**src/rtl/sum_accumulator_pkg.sv**
```systemverilog
// Shared types and helpers for the sum accumulator.
package sum_accum_pkg;

   // ACCUM: collecting beats, no result pending. HOLD: result presented on the output.
   typedef enum logic {
      ACCUM = 1'b0,
      HOLD  = 1'b1
   } state_t;

   // Bits needed to hold a beat count in the range 0..n.
   function automatic int clog2p1(input int n);
      return $clog2(n + 1);
   endfunction

endpackage

```
**src/rtl/sum_accumulator_if.sv**
```systemverilog
// Input sum stream and output group-result stream of the sum accumulator.
//
// Handshake: a transfer happens on a rising clk edge where valid && ready are
// both high. A producer holds valid and its payload stable until that edge and
// never waits for ready before raising valid; ready may depend combinationally
// on the other side's state. flush is a single-cycle sideband pulse qualified
// only by itself, not by in_valid.
interface sum_accumulator_if #(
   parameter int WIDTH = 8,
   parameter int ACC_W = 10,
   parameter int CNT_W = 3
);
   logic             in_valid;
   logic             in_ready;
   logic [WIDTH-1:0] in_data;
   logic             flush;
   logic             out_valid;
   logic             out_ready;
   logic [ACC_W-1:0] out_data;
   logic [CNT_W-1:0] out_count;
   logic             out_ovf;

   // Upstream adder / downstream reader side.
   modport master (
      output in_valid, in_data, flush, out_ready,
      input  in_ready, out_valid, out_data, out_count, out_ovf
   );

   // Accumulator side.
   modport slave (
      input  in_valid, in_data, flush, out_ready,
      output in_ready, out_valid, out_data, out_count, out_ovf
   );
endinterface

```
**src/rtl/sum_accumulator.sv**
```systemverilog
// Accumulates groups of COUNT sums (or shorter groups closed by flush) into a
// wider total, with a sticky carry-out flag, and holds each group result until
// the downstream stage takes it.
module sum_accumulator
   import sum_accum_pkg::*;
#(
   parameter int WIDTH = 8,
   parameter int COUNT = 4,
   parameter int ACC_W = WIDTH + $clog2(COUNT)
) (
   input  logic             clk,
   input  logic             rst_n,
   sum_accumulator_if.slave bus,
   output state_t           state
);

   localparam int CNT_W = clog2p1(COUNT);

   logic [ACC_W-1:0] acc;
   logic [CNT_W-1:0] cnt;
   logic             ovf;

   logic             accept;
   logic [ACC_W:0]   sum;
   logic [ACC_W-1:0] nxt_acc;
   logic [CNT_W-1:0] nxt_cnt;
   logic             nxt_ovf;
   logic             close;

   // A pending result blocks input unless it retires this same cycle.
   assign bus.in_ready = !bus.out_valid || bus.out_ready;

   // Next group state after this cycle's beat, and whether the group closes.
   // acc/cnt are already zero while a result is held, so a beat taken on the
   // retiring cycle naturally starts a fresh group.
   always_comb begin
      accept  = bus.in_valid && bus.in_ready;
      sum     = {1'b0, acc} + (ACC_W + 1)'(bus.in_data);
      nxt_acc = acc;
      nxt_cnt = cnt;
      nxt_ovf = ovf;
      if (accept) begin
         nxt_acc = sum[ACC_W-1:0];
         nxt_cnt = cnt + CNT_W'(1);
         nxt_ovf = ovf | sum[ACC_W];
      end
      close = (accept && (nxt_cnt == CNT_W'(COUNT))) ||
              (bus.flush && ((cnt != '0) || accept));
   end

   // Accumulator, FSM and output holding register.
   always_ff @(posedge clk or negedge rst_n) begin
      if (!rst_n) begin
         acc           <= '0;
         cnt           <= '0;
         ovf           <= 1'b0;
         bus.out_valid <= 1'b0;
         bus.out_data  <= '0;
         bus.out_count <= '0;
         bus.out_ovf   <= 1'b0;
         state         <= ACCUM;
      end else if (close) begin
         bus.out_valid <= 1'b1;
         bus.out_data  <= nxt_acc;
         bus.out_count <= nxt_cnt;
         bus.out_ovf   <= nxt_ovf;
         acc           <= '0;
         cnt           <= '0;
         ovf           <= 1'b0;
         state         <= HOLD;
      end else begin
         acc <= nxt_acc;
         cnt <= nxt_cnt;
         ovf <= nxt_ovf;
         if (bus.out_valid && bus.out_ready) begin
            bus.out_valid <= 1'b0;
            state         <= ACCUM;
         end
      end
   end

endmodule

```
**src/flat_wrapper.sv**
```systemverilog
// flat-port wrapper written by rule: the top's interface ports become plain ports
module sum_accumulator_flat import sum_accum_pkg::*;
#(
   parameter int WIDTH = 8,
   parameter int COUNT = 4,
   parameter int ACC_W = WIDTH + $clog2(COUNT)
)
  (clk, rst_n, state, bus_in_valid, bus_in_data, bus_flush, bus_out_ready, bus_in_ready, bus_out_valid, bus_out_data, bus_out_count, bus_out_ovf);
  sum_accumulator_if #(.WIDTH(WIDTH), .ACC_W(ACC_W), .CNT_W(3)) bus_i ();
  input  logic clk;
  input  logic rst_n;
  output state_t state;
  input wire logic [$bits(bus_i.in_valid)-1:0] bus_in_valid;
  input wire logic [$bits(bus_i.in_data)-1:0] bus_in_data;
  input wire logic [$bits(bus_i.flush)-1:0] bus_flush;
  input wire logic [$bits(bus_i.out_ready)-1:0] bus_out_ready;
  output wire logic [$bits(bus_i.in_ready)-1:0] bus_in_ready;
  output wire logic [$bits(bus_i.out_valid)-1:0] bus_out_valid;
  output wire logic [$bits(bus_i.out_data)-1:0] bus_out_data;
  output wire logic [$bits(bus_i.out_count)-1:0] bus_out_count;
  output wire logic [$bits(bus_i.out_ovf)-1:0] bus_out_ovf;
  assign bus_i.in_valid = bus_in_valid;
  assign bus_i.in_data = bus_in_data;
  assign bus_i.flush = bus_flush;
  assign bus_i.out_ready = bus_out_ready;
  assign bus_in_ready = bus_i.in_ready;
  assign bus_out_valid = bus_i.out_valid;
  assign bus_out_data = bus_i.out_data;
  assign bus_out_count = bus_i.out_count;
  assign bus_out_ovf = bus_i.out_ovf;
  sum_accumulator #(.WIDTH(WIDTH), .COUNT(COUNT), .ACC_W(ACC_W)) u_core (.clk(clk), .rst_n(rst_n), .bus(bus_i), .state(state));
endmodule
```
**config.mk**
```make
export PLATFORM = asap7
export DESIGN_NAME = sum_accumulator_flat
export DESIGN_NICKNAME = d
export VERILOG_FILES = /design/src/rtl/sum_accumulator_pkg.sv /design/src/rtl/sum_accumulator_if.sv /design/src/rtl/sum_accumulator.sv /design/src/flat_wrapper.sv
export SDC_FILE = /design/constraint.sdc
export NUM_CORES = 1
export LEC_CHECK = 0
export BUFFER_PORTS_ARGS = -buffer_cell BUFx2_ASAP7_75t_R
export CAP_MARGIN = 0
export CORE_MARGIN = 1
export CORE_UTILIZATION = 51
export CORNER = WC
export DETAILED_ROUTE_END_ITERATION = 10
export PLACE_DENSITY_LB_ADDON = 0.1
export SLEW_MARGIN = 20
export SYNTH_ARGS = -nofsm -noshare
export SYNTH_HDL_FRONTEND = slang
export SYNTH_SLANG_ARGS = --single-unit
```
**constraint.sdc**
```tcl
# times in ps, capacitances in fF
create_clock -name clk -period 470 [get_ports clk]
set_input_delay 94 -clock clk [delete_from_list [all_inputs] [get_ports clk]]
set_output_delay 94 -clock clk [all_outputs]
set_load 5 [all_outputs]
```
==> metrics.yaml, run 1 <==
status: "complete, but fails checks"
violations: "negative setup slack"
cts_buffer_depth: 2
die_y_um: 9.46
setup_viol: 6
p_leak_nw: 330
cpPeakStageDelay_ps: 96
wl_m2_um: 177
ir_drop_mv: 1.98
grt_pass1_vias: 1841
max_cap_viol_count: 0
n_antenna_cell: 0
holdWs_ps: 41.7
worst-r2r-cell-count: 11
grt.total_usage_pct: 6.83
wirelength_um: 449
syn_inst: 203
syn_area_per_cell_um2: 0.140
pin_count: 30
synth_cell_types: 38
clkTransAtPathRegs_ps: 48
layout_common_cells: "BUFx2 (46), INVx1 (31), DFFASRHQNx1 (29), TIEHIx1 (29), AND2x2 (25)"
root_buffer: "BUFx2"
cts_max_level: 2
layout-drive-gt1-share_pct: 46.2
fmax_mhz: 2050
cp_max_fo: 3
cts_resized: 0
ys_warn_count: 1
die-width_um: 9.46
min_path_type: "in2async"
cts_buffers: 5
cts_tree: "built"
reg2reg_from: "u_core.acc[0]"
dr_wl_m3_um: 217
globalplace.congestion: 0.504
ys_seq_area_share_pct: 38.7
yosysTopAreaCell: "DFFASRHQNx1"
hold_viol: 0
mappedNetlistArea_um2: 28.4
synth_seq_cells: 29
drt_iter0_markers: 44
start_util_pct: 52.6
grt_first_pass_wirelength_um: 785
clkLatencyLatePin_ps: 75
period_needed_ps: 487
r2r_end: "u_core.acc[6]"
total_power_uw: 320
io_buffers: 29
grt_overflow: 0
end_kind: "register"
crit_required_ps: 517
core_um2: 53.9
nets: 286
worst_pin_slew_ps: 190
vias: 1938
rows: 27
crit_type: "reg2reg"
wl_m4_um: 32
synth_top_area_share_pct: 38.7
crit_chain: "INVx1, AND2x2, FAx1, INVx1, MAJx2, AO221x1, BUFx3, AOI21x1, NOR3x1, XNOR2x2, AND2x2"
fin_skew_ps: 7.02
dr.pass1.iters: 2
num-fill-cells: 339
place_hpwl_um: 357
cellPowerDensity_mw_per_mm2: 9330
slew-limit-headroom_pct: 40.7
layout_commonest_cell: "BUFx2"
cts_sinks: 29
critPathSlowestCell: "DFFASRHQNx1"
drtAntennaViolNets: 0
drc_errors: 0
r2r_slack_ps: -17
dieArea_um2: 89.5
grt_max_degree: 30
cp.arrival_ps: 534
wl_per_cell_um: 1.37
start_kind: "register"
period_share_pct: 104
slew_viol_final: 0
area_growth_pct: 20.9
setup_slack_ps: -16.8
yosys-top-cells-area: "DFFASRHQNx1 (39%), AND2x2 (8.0%), XNOR2x2 (5.1%)"
avgViaCountPerCell: 5.93
rsz0062_at_grt: "true"
setup_tns_ps: -68.4
[how the worst max path moves through the flow]
| stage | from | to | slack [ps] | cells past startpoint |
|---|---|---|---|---|
| after detailed placement | bus_in_data[0] | u_core.bus.out_data[8] | -31 | 10 |
| after global placement | bus_in_data[0] | u_core.bus.out_data[8] | -28 | 10 |
| after floorplan | u_core.acc[0] | u_core.bus.out_data[8] | -9 | 10 |
| after CTS | u_core.acc[0] | u_core.bus.out_data[8] | -24 | 10 |
| final | u_core.acc[0] | u_core.acc[6] | -17 | 11 |
| after global routing | u_core.acc[0] | u_core.acc[6] | -35 | 11 |
[cells by family after synthesis]
group                      count (synthesis)  share of synthesized area (%)
and+or+nand+nor                           68                           23.9
AOI/OAI and AO/OA                         44                           18.3
buffers and inverters                     43                           8.99
DFF                                       29                           38.7
xor gates and xnor gates                  12                           6.83
adders and majority gates                  6                           3.03
other                                      1                          0.154
[power by group]
part	internal [mW]	leakage (nW)	total, mW	switching (mW)
combinational	0.0939	252	0.182	0.0874
sequential	0.0812	64.0	0.0942	0.0129
clock	0.0233	14.6	0.0443	0.0210
[worst max-delay path, delay by kind of cell (launching register included)]
family	cells	cell delay, ps
AOI/OAI and AO/OA	2	74
xor gates and xnor gates	1	47
adders and majority gates	2	79
buffers and inverters	3	74
DFF	1	96
and+or+nand+nor	3	88
[state kept, by name, summed over array words and instances, names as in the netlist]
| name | count |
|---|---|
| u_core.cnt | 3 |
| u_core.bus.out_ovf | 1 |
| u_core.ovf | 1 |
| u_core.bus.out_count | 3 |
| u_core.bus.out_data | 10 |
| u_core.acc | 10 |
| u_core.bus.out_valid | 1 |
[synth_stat cells, drive strengths merged]
library cell,count
OA211,4
OR4,1
OA21,6
AOI221,3
MAJ,5
INV,32
OAI21,3
NOR3,2
NOR2,4
AND2,32
OR5,1
OR2,5
AO22,3
AO31,1
NAND3,2
TIEHI,1
AOI21,4
NAND2,6
BUF,11
DFFASRHQN,29
XNOR2,10
AND4,1
AO21,16
AO32,1
OR3,5
AO221,2
FA,1
AOI22,1
AND3,9
XOR2,2
[routing by layer]
| metal | vias up | track usage, % | share of wire, % |
|---|---|---|---|
| M3 | 82 | 13.6 | 48 |
| M2 | 1069 | 14.5 | 39 |
| M6 | 0 | 0 | 0 |
| M1 | 765 | - | - |
| M5 | 0 | 2.66 | 5.1 |
| M4 | 22 | 2.68 | 7.1 |
| M7 | - | 0 | 0 |
[cell type report]
type,instances,area (µm²),area share [%]
Clock buffer,7,0.773,2.25
Clock inverter,1,0.0875,0.255
Inverter,32,1.41,4.12
Multi-Input combinational cell,130,14.8,43.3
Sequential cell,29,11.0,32.1
Tap cell,54,1.57,4.59
Tie cell,29,1.27,3.70
Timing Repair Buffer,45,3.34,9.74
[stage by stage]
stage	utilization, %	worst slack [ps]	cell area (µm²)	std cells
global route	63.6	-34.9	34.3	327
floorplan	-	-8.83	29.7	231
CTS	63.2	-24.0	34.1	324
finish	63.6	-16.8	34.3	327
global placement	61.6	-27.9	33.2	316
detailed placement	61.6	-31.4	33.2	316
[what timing repair did]
action,CTS,global route
setup buffers,0,3
setup endpoints to repair,5,14
pin swaps,2,6
hold buffers,0,0
(Power assumes the default switching activity.)
==> inputs of run 2 (changes only) <==
--- a/config.mk
+++ b/config.mk
@@ -5,6 +5,7 @@
 export SDC_FILE = /design/constraint.sdc
 export NUM_CORES = 1
 export LEC_CHECK = 0
+export ABC_AREA = 1
 export BUFFER_PORTS_ARGS = -buffer_cell BUFx2_ASAP7_75t_R
 export CAP_MARGIN = 0
 export CORE_MARGIN = 1
==> metrics.yaml, run 2 <==
top_regs: "u_core.acc x10, u_core.bus.out_data x10"
period_needed_ps: 429  # -57.7 ps
switching_share_pct: 47.1  # +9.2 points
wl_m4_um: 31  # -3.1%
cp_max_fo: 16  # +13
grt_pass1_vias: 1927  # +4.7%
synth_cell_types: 29  # -24%
io_buffers: 29  # unchanged
slew_viol_final: 0  # unchanged
synth_most_common_cell: "NOR2x1"
p_leak_nw: 294  # -11%
layout_commonest_cell: "NOR2x1"
final_area_um2: 34.5  # +0.68%
cts_max_level: 2  # unchanged
avgViaCountPerCell: 5.56  # -6.1%
end_kind: "register"
synth_ff_type: "DFFASRHQNx1"
cts_buffers: 5  # unchanged
synth_seq_cells: 29  # unchanged
cts_tree: "built"
grt.total_usage_pct: 6.94  # +0.11 points
fin_skew_ps: 6.77  # -0.251 ps
grt_first_pass_wirelength_um: 799  # +1.8%
seqPwrFrac_pct: 29.2  # -0.2 points
ir_drop_mv: 2.25  # +14%
wl_per_cell_um: 1.33  # -3.2%
pin_count: 30  # unchanged
mappedNetlistArea_um2: 28.9  # +2.0%
clkTransAtPathRegs_ps: 40  # -8 ps
crit_type: "reg2reg"
n_antenna_cell: 0  # unchanged
fmax_mhz: 2330  # +13%
syn_area_per_cell_um2: 0.126  # -9.6%
dr_wl_m3_um: 222  # +2.3%
p_int_uw: 190  # -4.2%
dr.pass1.iters: 4  # +2
setup_tns_ps: 0  # +68.4 ps
layout_common_cells: "NOR2x1 (49), INVx1 (44), BUFx2 (42)"
vias: 1947  # +0.46%
rows: 27  # unchanged
p_comb_share_pct: 61.5  # +4.8 points
wirelength_um: 465  # +3.6%
cts_buffer_depth: 2  # unchanged
ys_seq_area_share_pct: 38.0  # -0.76 points
start_kind: "register"
syn_inst: 229  # +13%
root_buffer: "BUFx2"
core_um2: 54.7  # +1.5%
die-width_um: 9.53  # +0.79%
clkLatencyLatePin_ps: 73  # -3 ps
globalplace.congestion: 0.515  # +2.0%
total_power_uw: 360  # +13%
synth_common_cells: "NOR2x1 (49), INVx1 (44), DFFASRHQNx1 (29)"
layout-drive-gt1-share_pct: 22.3  # -24 points
period_share_pct: 91.3  # -12 points
p_switching_uw: 170  # +40%
yosys-top-cells-area: "DFFASRHQNx1 (38%), NOR2x1 (15%), AOI21x1 (8.1%)"
hold_viol: 0  # unchanged
rsz0062_at_grt: "false"
drt_iter0_markers: 29  # -34%
area_growth_pct: 19.3
dieArea_um2: 90.9  # +1.6%
place_hpwl_um: 381  # +6.7%
setup_viol: 0  # -6
max_cap_viol_count: 0  # unchanged
wl_m2_um: 190  # +7.3%
p_clk_share_pct: 9.3  # -4.5 points
grt_overflow: 0  # unchanged
cts_resized: 0  # unchanged
grt_max_degree: 30  # unchanged
cp.arrival_ps: 473  # -61 ps
worst_pin_slew_ps: 190  # +0.332 ps
cts_sinks: 29  # unchanged
drtAntennaViolNets: 0  # unchanged
drc_errors: 0  # unchanged
num-fill-cells: 358  # +5.6%
postCtsSetupBuffers: 0  # unchanged
cellPowerDensity_mw_per_mm2: 10400  # +12%
synth_top_area_share_pct: 38.0  # -0.76 points
slew-limit-headroom_pct: 40.6  # -0.10 points
ctsHoldBuffers: 0  # unchanged
status: "finished, final reports clean"
die_y_um: 9.53  # +0.79%
ys_warn_count: 1  # unchanged
start_util_pct: 52.9  # +0.28 points
synthArstFlopShare_pct: 100  # unchanged
crit_required_ps: 514  # -3 ps
nets: 310  # +8.4%
min_path_type: "in2async"
yosysTopAreaCell: "DFFASRHQNx1"
place_area_um2: 33.9  # +2.2%
-- run 2: power by group through the flow --
stage          Combinational [mW]  Clock [mW]  Sequential (mW)
2_1_floorplan               0.186           0            0.106
3_3_place_gp                0.221           0            0.107
3_5_place_dp                0.222           0            0.107
4_1_cts                     0.223      0.0337            0.105
5_1_grt                     0.233      0.0354            0.107
6_report                    0.222      0.0333            0.105
-- run 2: worst paths after layout --
path                                           start                      to  slack [ps]  cells past startpoint
worst max-delay path            u_core.bus.out_valid  u_core.bus.out_data[7]          41                      9
worst min-delay path                           rst_n  u_core.bus.out_data[2]          44                      1
worst max register to register  u_core.bus.out_valid  u_core.bus.out_data[7]          41                      9
worst min register to register            u_core.ovf      u_core.bus.out_ovf         101                      3
max in group asynchronous                      rst_n    u_core.bus.out_valid         373                      1
min in group clk                       bus_out_ready    u_core.bus.out_valid          60                      3
-- run 2: final cells by class --
type / count / area (µm²) / share of cell area (%)
well taps: 54 / 1.57 / 4.56
tie cells: 29 / 1.27 / 3.67
flip-flops and latches: 29 / 11.0 / 31.8
inverters: 45 / 2.00 / 5.79
multi-input cells: 148 / 15.2 / 43.9
repair buffers: 38 / 2.92 / 8.45
clock buffers: 7 / 0.612 / 1.77
-- run 2: per-stage QoR --
stage / setup slack, ps / instances / hold slack, ps / util, %
floorplan: 6.79 / 257 / 65.8 / -
global placement: 12.1 / 343 / 100 / 62.0
detailed placement: 6.58 / 343 / 102 / 62.0
CTS: 38.3 / 350 / 49.8 / 63.1
global route: 20.9 / 350 / 51.0 / 63.1
finish: 40.9 / 350 / 44.4 / 63.1
-- run 2: critical path, stage by stage, from the launching register on --
cell	delay, ps
DFFASRHQNx1	98
INVx3	22
NAND2x2	26
AND2x4	40
NAND2x2	18
OR3x2	69
NAND2x2	31
BUFx6f	46
NOR2x1	26
AOI21x1	21
-- run 2: routing by layer --
| layer | part of all wire [%] | global-route usage, % |
|---|---|---|
| M2 | 41 | 15.7 |
| M3 | 48 | 13.2 |
| M4 | 6.7 | 2.25 |
| M5 | 4.3 | 2.93 |
| M6 | 0 | 0 |
| M7 | 0 | 0 |
-- run 2: logic make-up (layout without fill, tap and decap cells) --
logic type	count (synthesis)	after routing	synth area share, %
other cells	1	29	0.151
flops	29	29	38.0
simple gates	93	93	30.2
fa+ha+maj	2	2	1.16
buf+inv	51	90	9.47
xor+xnor	6	6	3.32
compound gates	47	47	17.7
==> inputs of run 3 (changes only) <==
--- a/config.mk
+++ b/config.mk
@@ -12,7 +12,7 @@
 export CORE_UTILIZATION = 51
 export CORNER = WC
 export DETAILED_ROUTE_END_ITERATION = 10
-export PLACE_DENSITY_LB_ADDON = 0.1
+export PLACE_DENSITY = 0.85
 export SLEW_MARGIN = 20
 export SYNTH_ARGS = -nofsm -noshare
 export SYNTH_HDL_FRONTEND = slang
==> metrics.yaml, run 3 (same netlist as run 2, synthesis figures left out) <==
layout_commonest_cell: "NOR2x1"
crit_buf_inv: 2  # unchanged
grt_max_degree: 30  # unchanged
cts_tree: "built"
fmax_mhz: 2240  # -4.0%
clkLatencyLatePin_ps: 73  # about the same
n_antenna_cell: 0  # unchanged
grt_overflow: 0  # unchanged
start_util_pct: 52.9  # unchanged
setup_tns_ps: 0  # unchanged
total_power_uw: 371  # +3.0%
worst-path-stages: 9  # unchanged
dieArea_um2: 90.9  # unchanged
critPathSlowestCell: "DFFASRHQNx1"
p_leak_nw: 300  # +1.9%
drtAntennaViolNets: 0  # unchanged
ir_drop_mv: 2.13  # -5.5%
dr.pass1.iters: 3  # -1
core_um2: 54.7  # unchanged
postCtsSetupBuffers: 0  # unchanged
io_buffers: 29  # unchanged
wl_per_cell_um: 1.27  # -4.5%
layout_common_cells: "NOR2x1 (49), INVx1 (44), BUFx2 (40)"
period_needed_ps: 447  # +17.8 ps
num-fill-cells: 290  # -19%
grt.total_usage_pct: 6.86  # -0.082 points
globalplace.congestion: 0.528  # +2.5%
drc_errors: 0  # unchanged
area_growth_pct: 20.1
slew-limit-headroom_pct: 39.5  # -1.1 points
cpPeakStageDelay_ps: 98  # about the same
slew_viol_final: 0  # unchanged
fin_skew_ps: 6.74  # -0.0283 ps
cts_sinks: 29  # unchanged
cts_max_level: 2  # unchanged
cts_resized: 0  # unchanged
cts_buffer_depth: 2  # unchanged
layout-drive-gt1-share_pct: 22.3  # unchanged
max_cap_viol_count: 0  # unchanged
worst-r2r-cell-count: 9  # unchanged
reg2reg_from: "u_core.bus.out_valid"
worst_pin_slew_ps: 194  # +3.62 ps
cts_buffers: 5  # unchanged
cp_max_fo: 14  # -2
place_area_um2: 33.8  # -0.21%
start_kind: "register"
status: "finished, final reports clean"
die_y_um: 9.53  # unchanged
ctsHoldBuffers: 0  # unchanged
end_kind: "register"
avgViaCountPerCell: 5.55  # -0.21%
drt_iter0_markers: 40  # +38%
grt_pass1_vias: 1931  # +0.21%
path_delay_family: "simple AND/OR/NAND/NOR gates"
crit_required_ps: 514  # about the same
crit_chain: "INVx3, NAND2x2, AND2x4, NAND2x2, OR3x2, NAND2x2, BUFx6f, NOR2x1, AOI21x1"
rows: 27  # unchanged
setup_viol: 0  # unchanged
pin_count: 30  # unchanged
top_regs: "u_core.acc x10, u_core.bus.out_data x10"
holdWs_ps: 44.7  # +0.304 ps
vias: 1943  # -0.21%
root_buffer: "BUFx2"
cpMostUsedCell: "NAND2x2"
wirelength_um: 444  # -4.5%
die-width_um: 9.53  # unchanged
period_share_pct: 95.1  # +3.8 points
cp.arrival_ps: 491  # +18 ps
nets: 309  # -0.32%
setup.worst_path.start: "u_core.bus.out_valid"
crit_type: "reg2reg"
min_path_type: "in2async"
grt_first_pass_wirelength_um: 803  # +0.50%
clkTransAtPathRegs_ps: 42  # about the same
cellPowerDensity_mw_per_mm2: 10700  # +2.3%
rsz0062_at_grt: "false"
final_area_um2: 34.8  # +0.68%
hold_viol: 0  # unchanged
place_hpwl_um: 369  # -3.1%
## run 3: cell count changes in the layout (fill, tap and decap cells not counted)
| cell | delta |
|---|---|
| BUFx8 | +1 |
| BUFx10 | +1 |
| BUFx2 | -2 |
## run 3: area by class of cell
class | instances | area (µm²) | share of cell area, %
Clock buffer | 8 | 0.919 | 2.64
Inverter | 45 | 2.00 | 5.75
Tap cell | 54 | 1.57 | 4.53
Sequential cell | 29 | 11.0 | 31.6
Multi-Input combinational cell | 148 | 15.2 | 43.6
Tie cell | 29 | 1.27 | 3.65
Timing Repair Buffer | 37 | 2.84 | 8.18
## run 3: metal layers
metal	part of all wire, %	routed length (µm)	vias to the layer above	track usage [%]
M1	-	-	799	-
M2	38	170	1039	15.1
M3	49	219	80	13.7
M4	7.9	35	25	2.39
M5	4.1	18	0	2.30
M6	0	0	0	0
M7	0	0	-	0
## run 3: metrics by stage
stage	setup WS, ps	utilization (%)	instances
after floorplan	6.79	-	257
after global placement	11.2	61.8	342
after detailed placement	0.510	61.8	342
after CTS	21.9	63.5	350
after global routing	2.99	63.5	350
final	23.1	63.5	350
## run 3: where the power goes
part | total (mW) | switching (mW) | internal [mW] | leakage, nW
Clock | 0.0449 | 0.0184 | 0.0265 | 15.6
Sequential | 0.106 | 0.0174 | 0.0884 | 64.6
Combinational | 0.220 | 0.135 | 0.0854 | 220
## run 3: worst paths after layout
| check | slack [ps] | end |
|---|---|---|
| worst max-delay path | 23 | u_core.bus.out_data[6] |
| worst min-delay path | 45 | u_core.bus.out_count[1] |
| worst max register to register | 23 | u_core.bus.out_data[6] |
| worst min register to register | 100 | u_core.bus.out_ovf |
| max in group asynchronous | 370 | u_core.acc[2] |
| min in group clk | 60 | u_core.bus.out_valid |
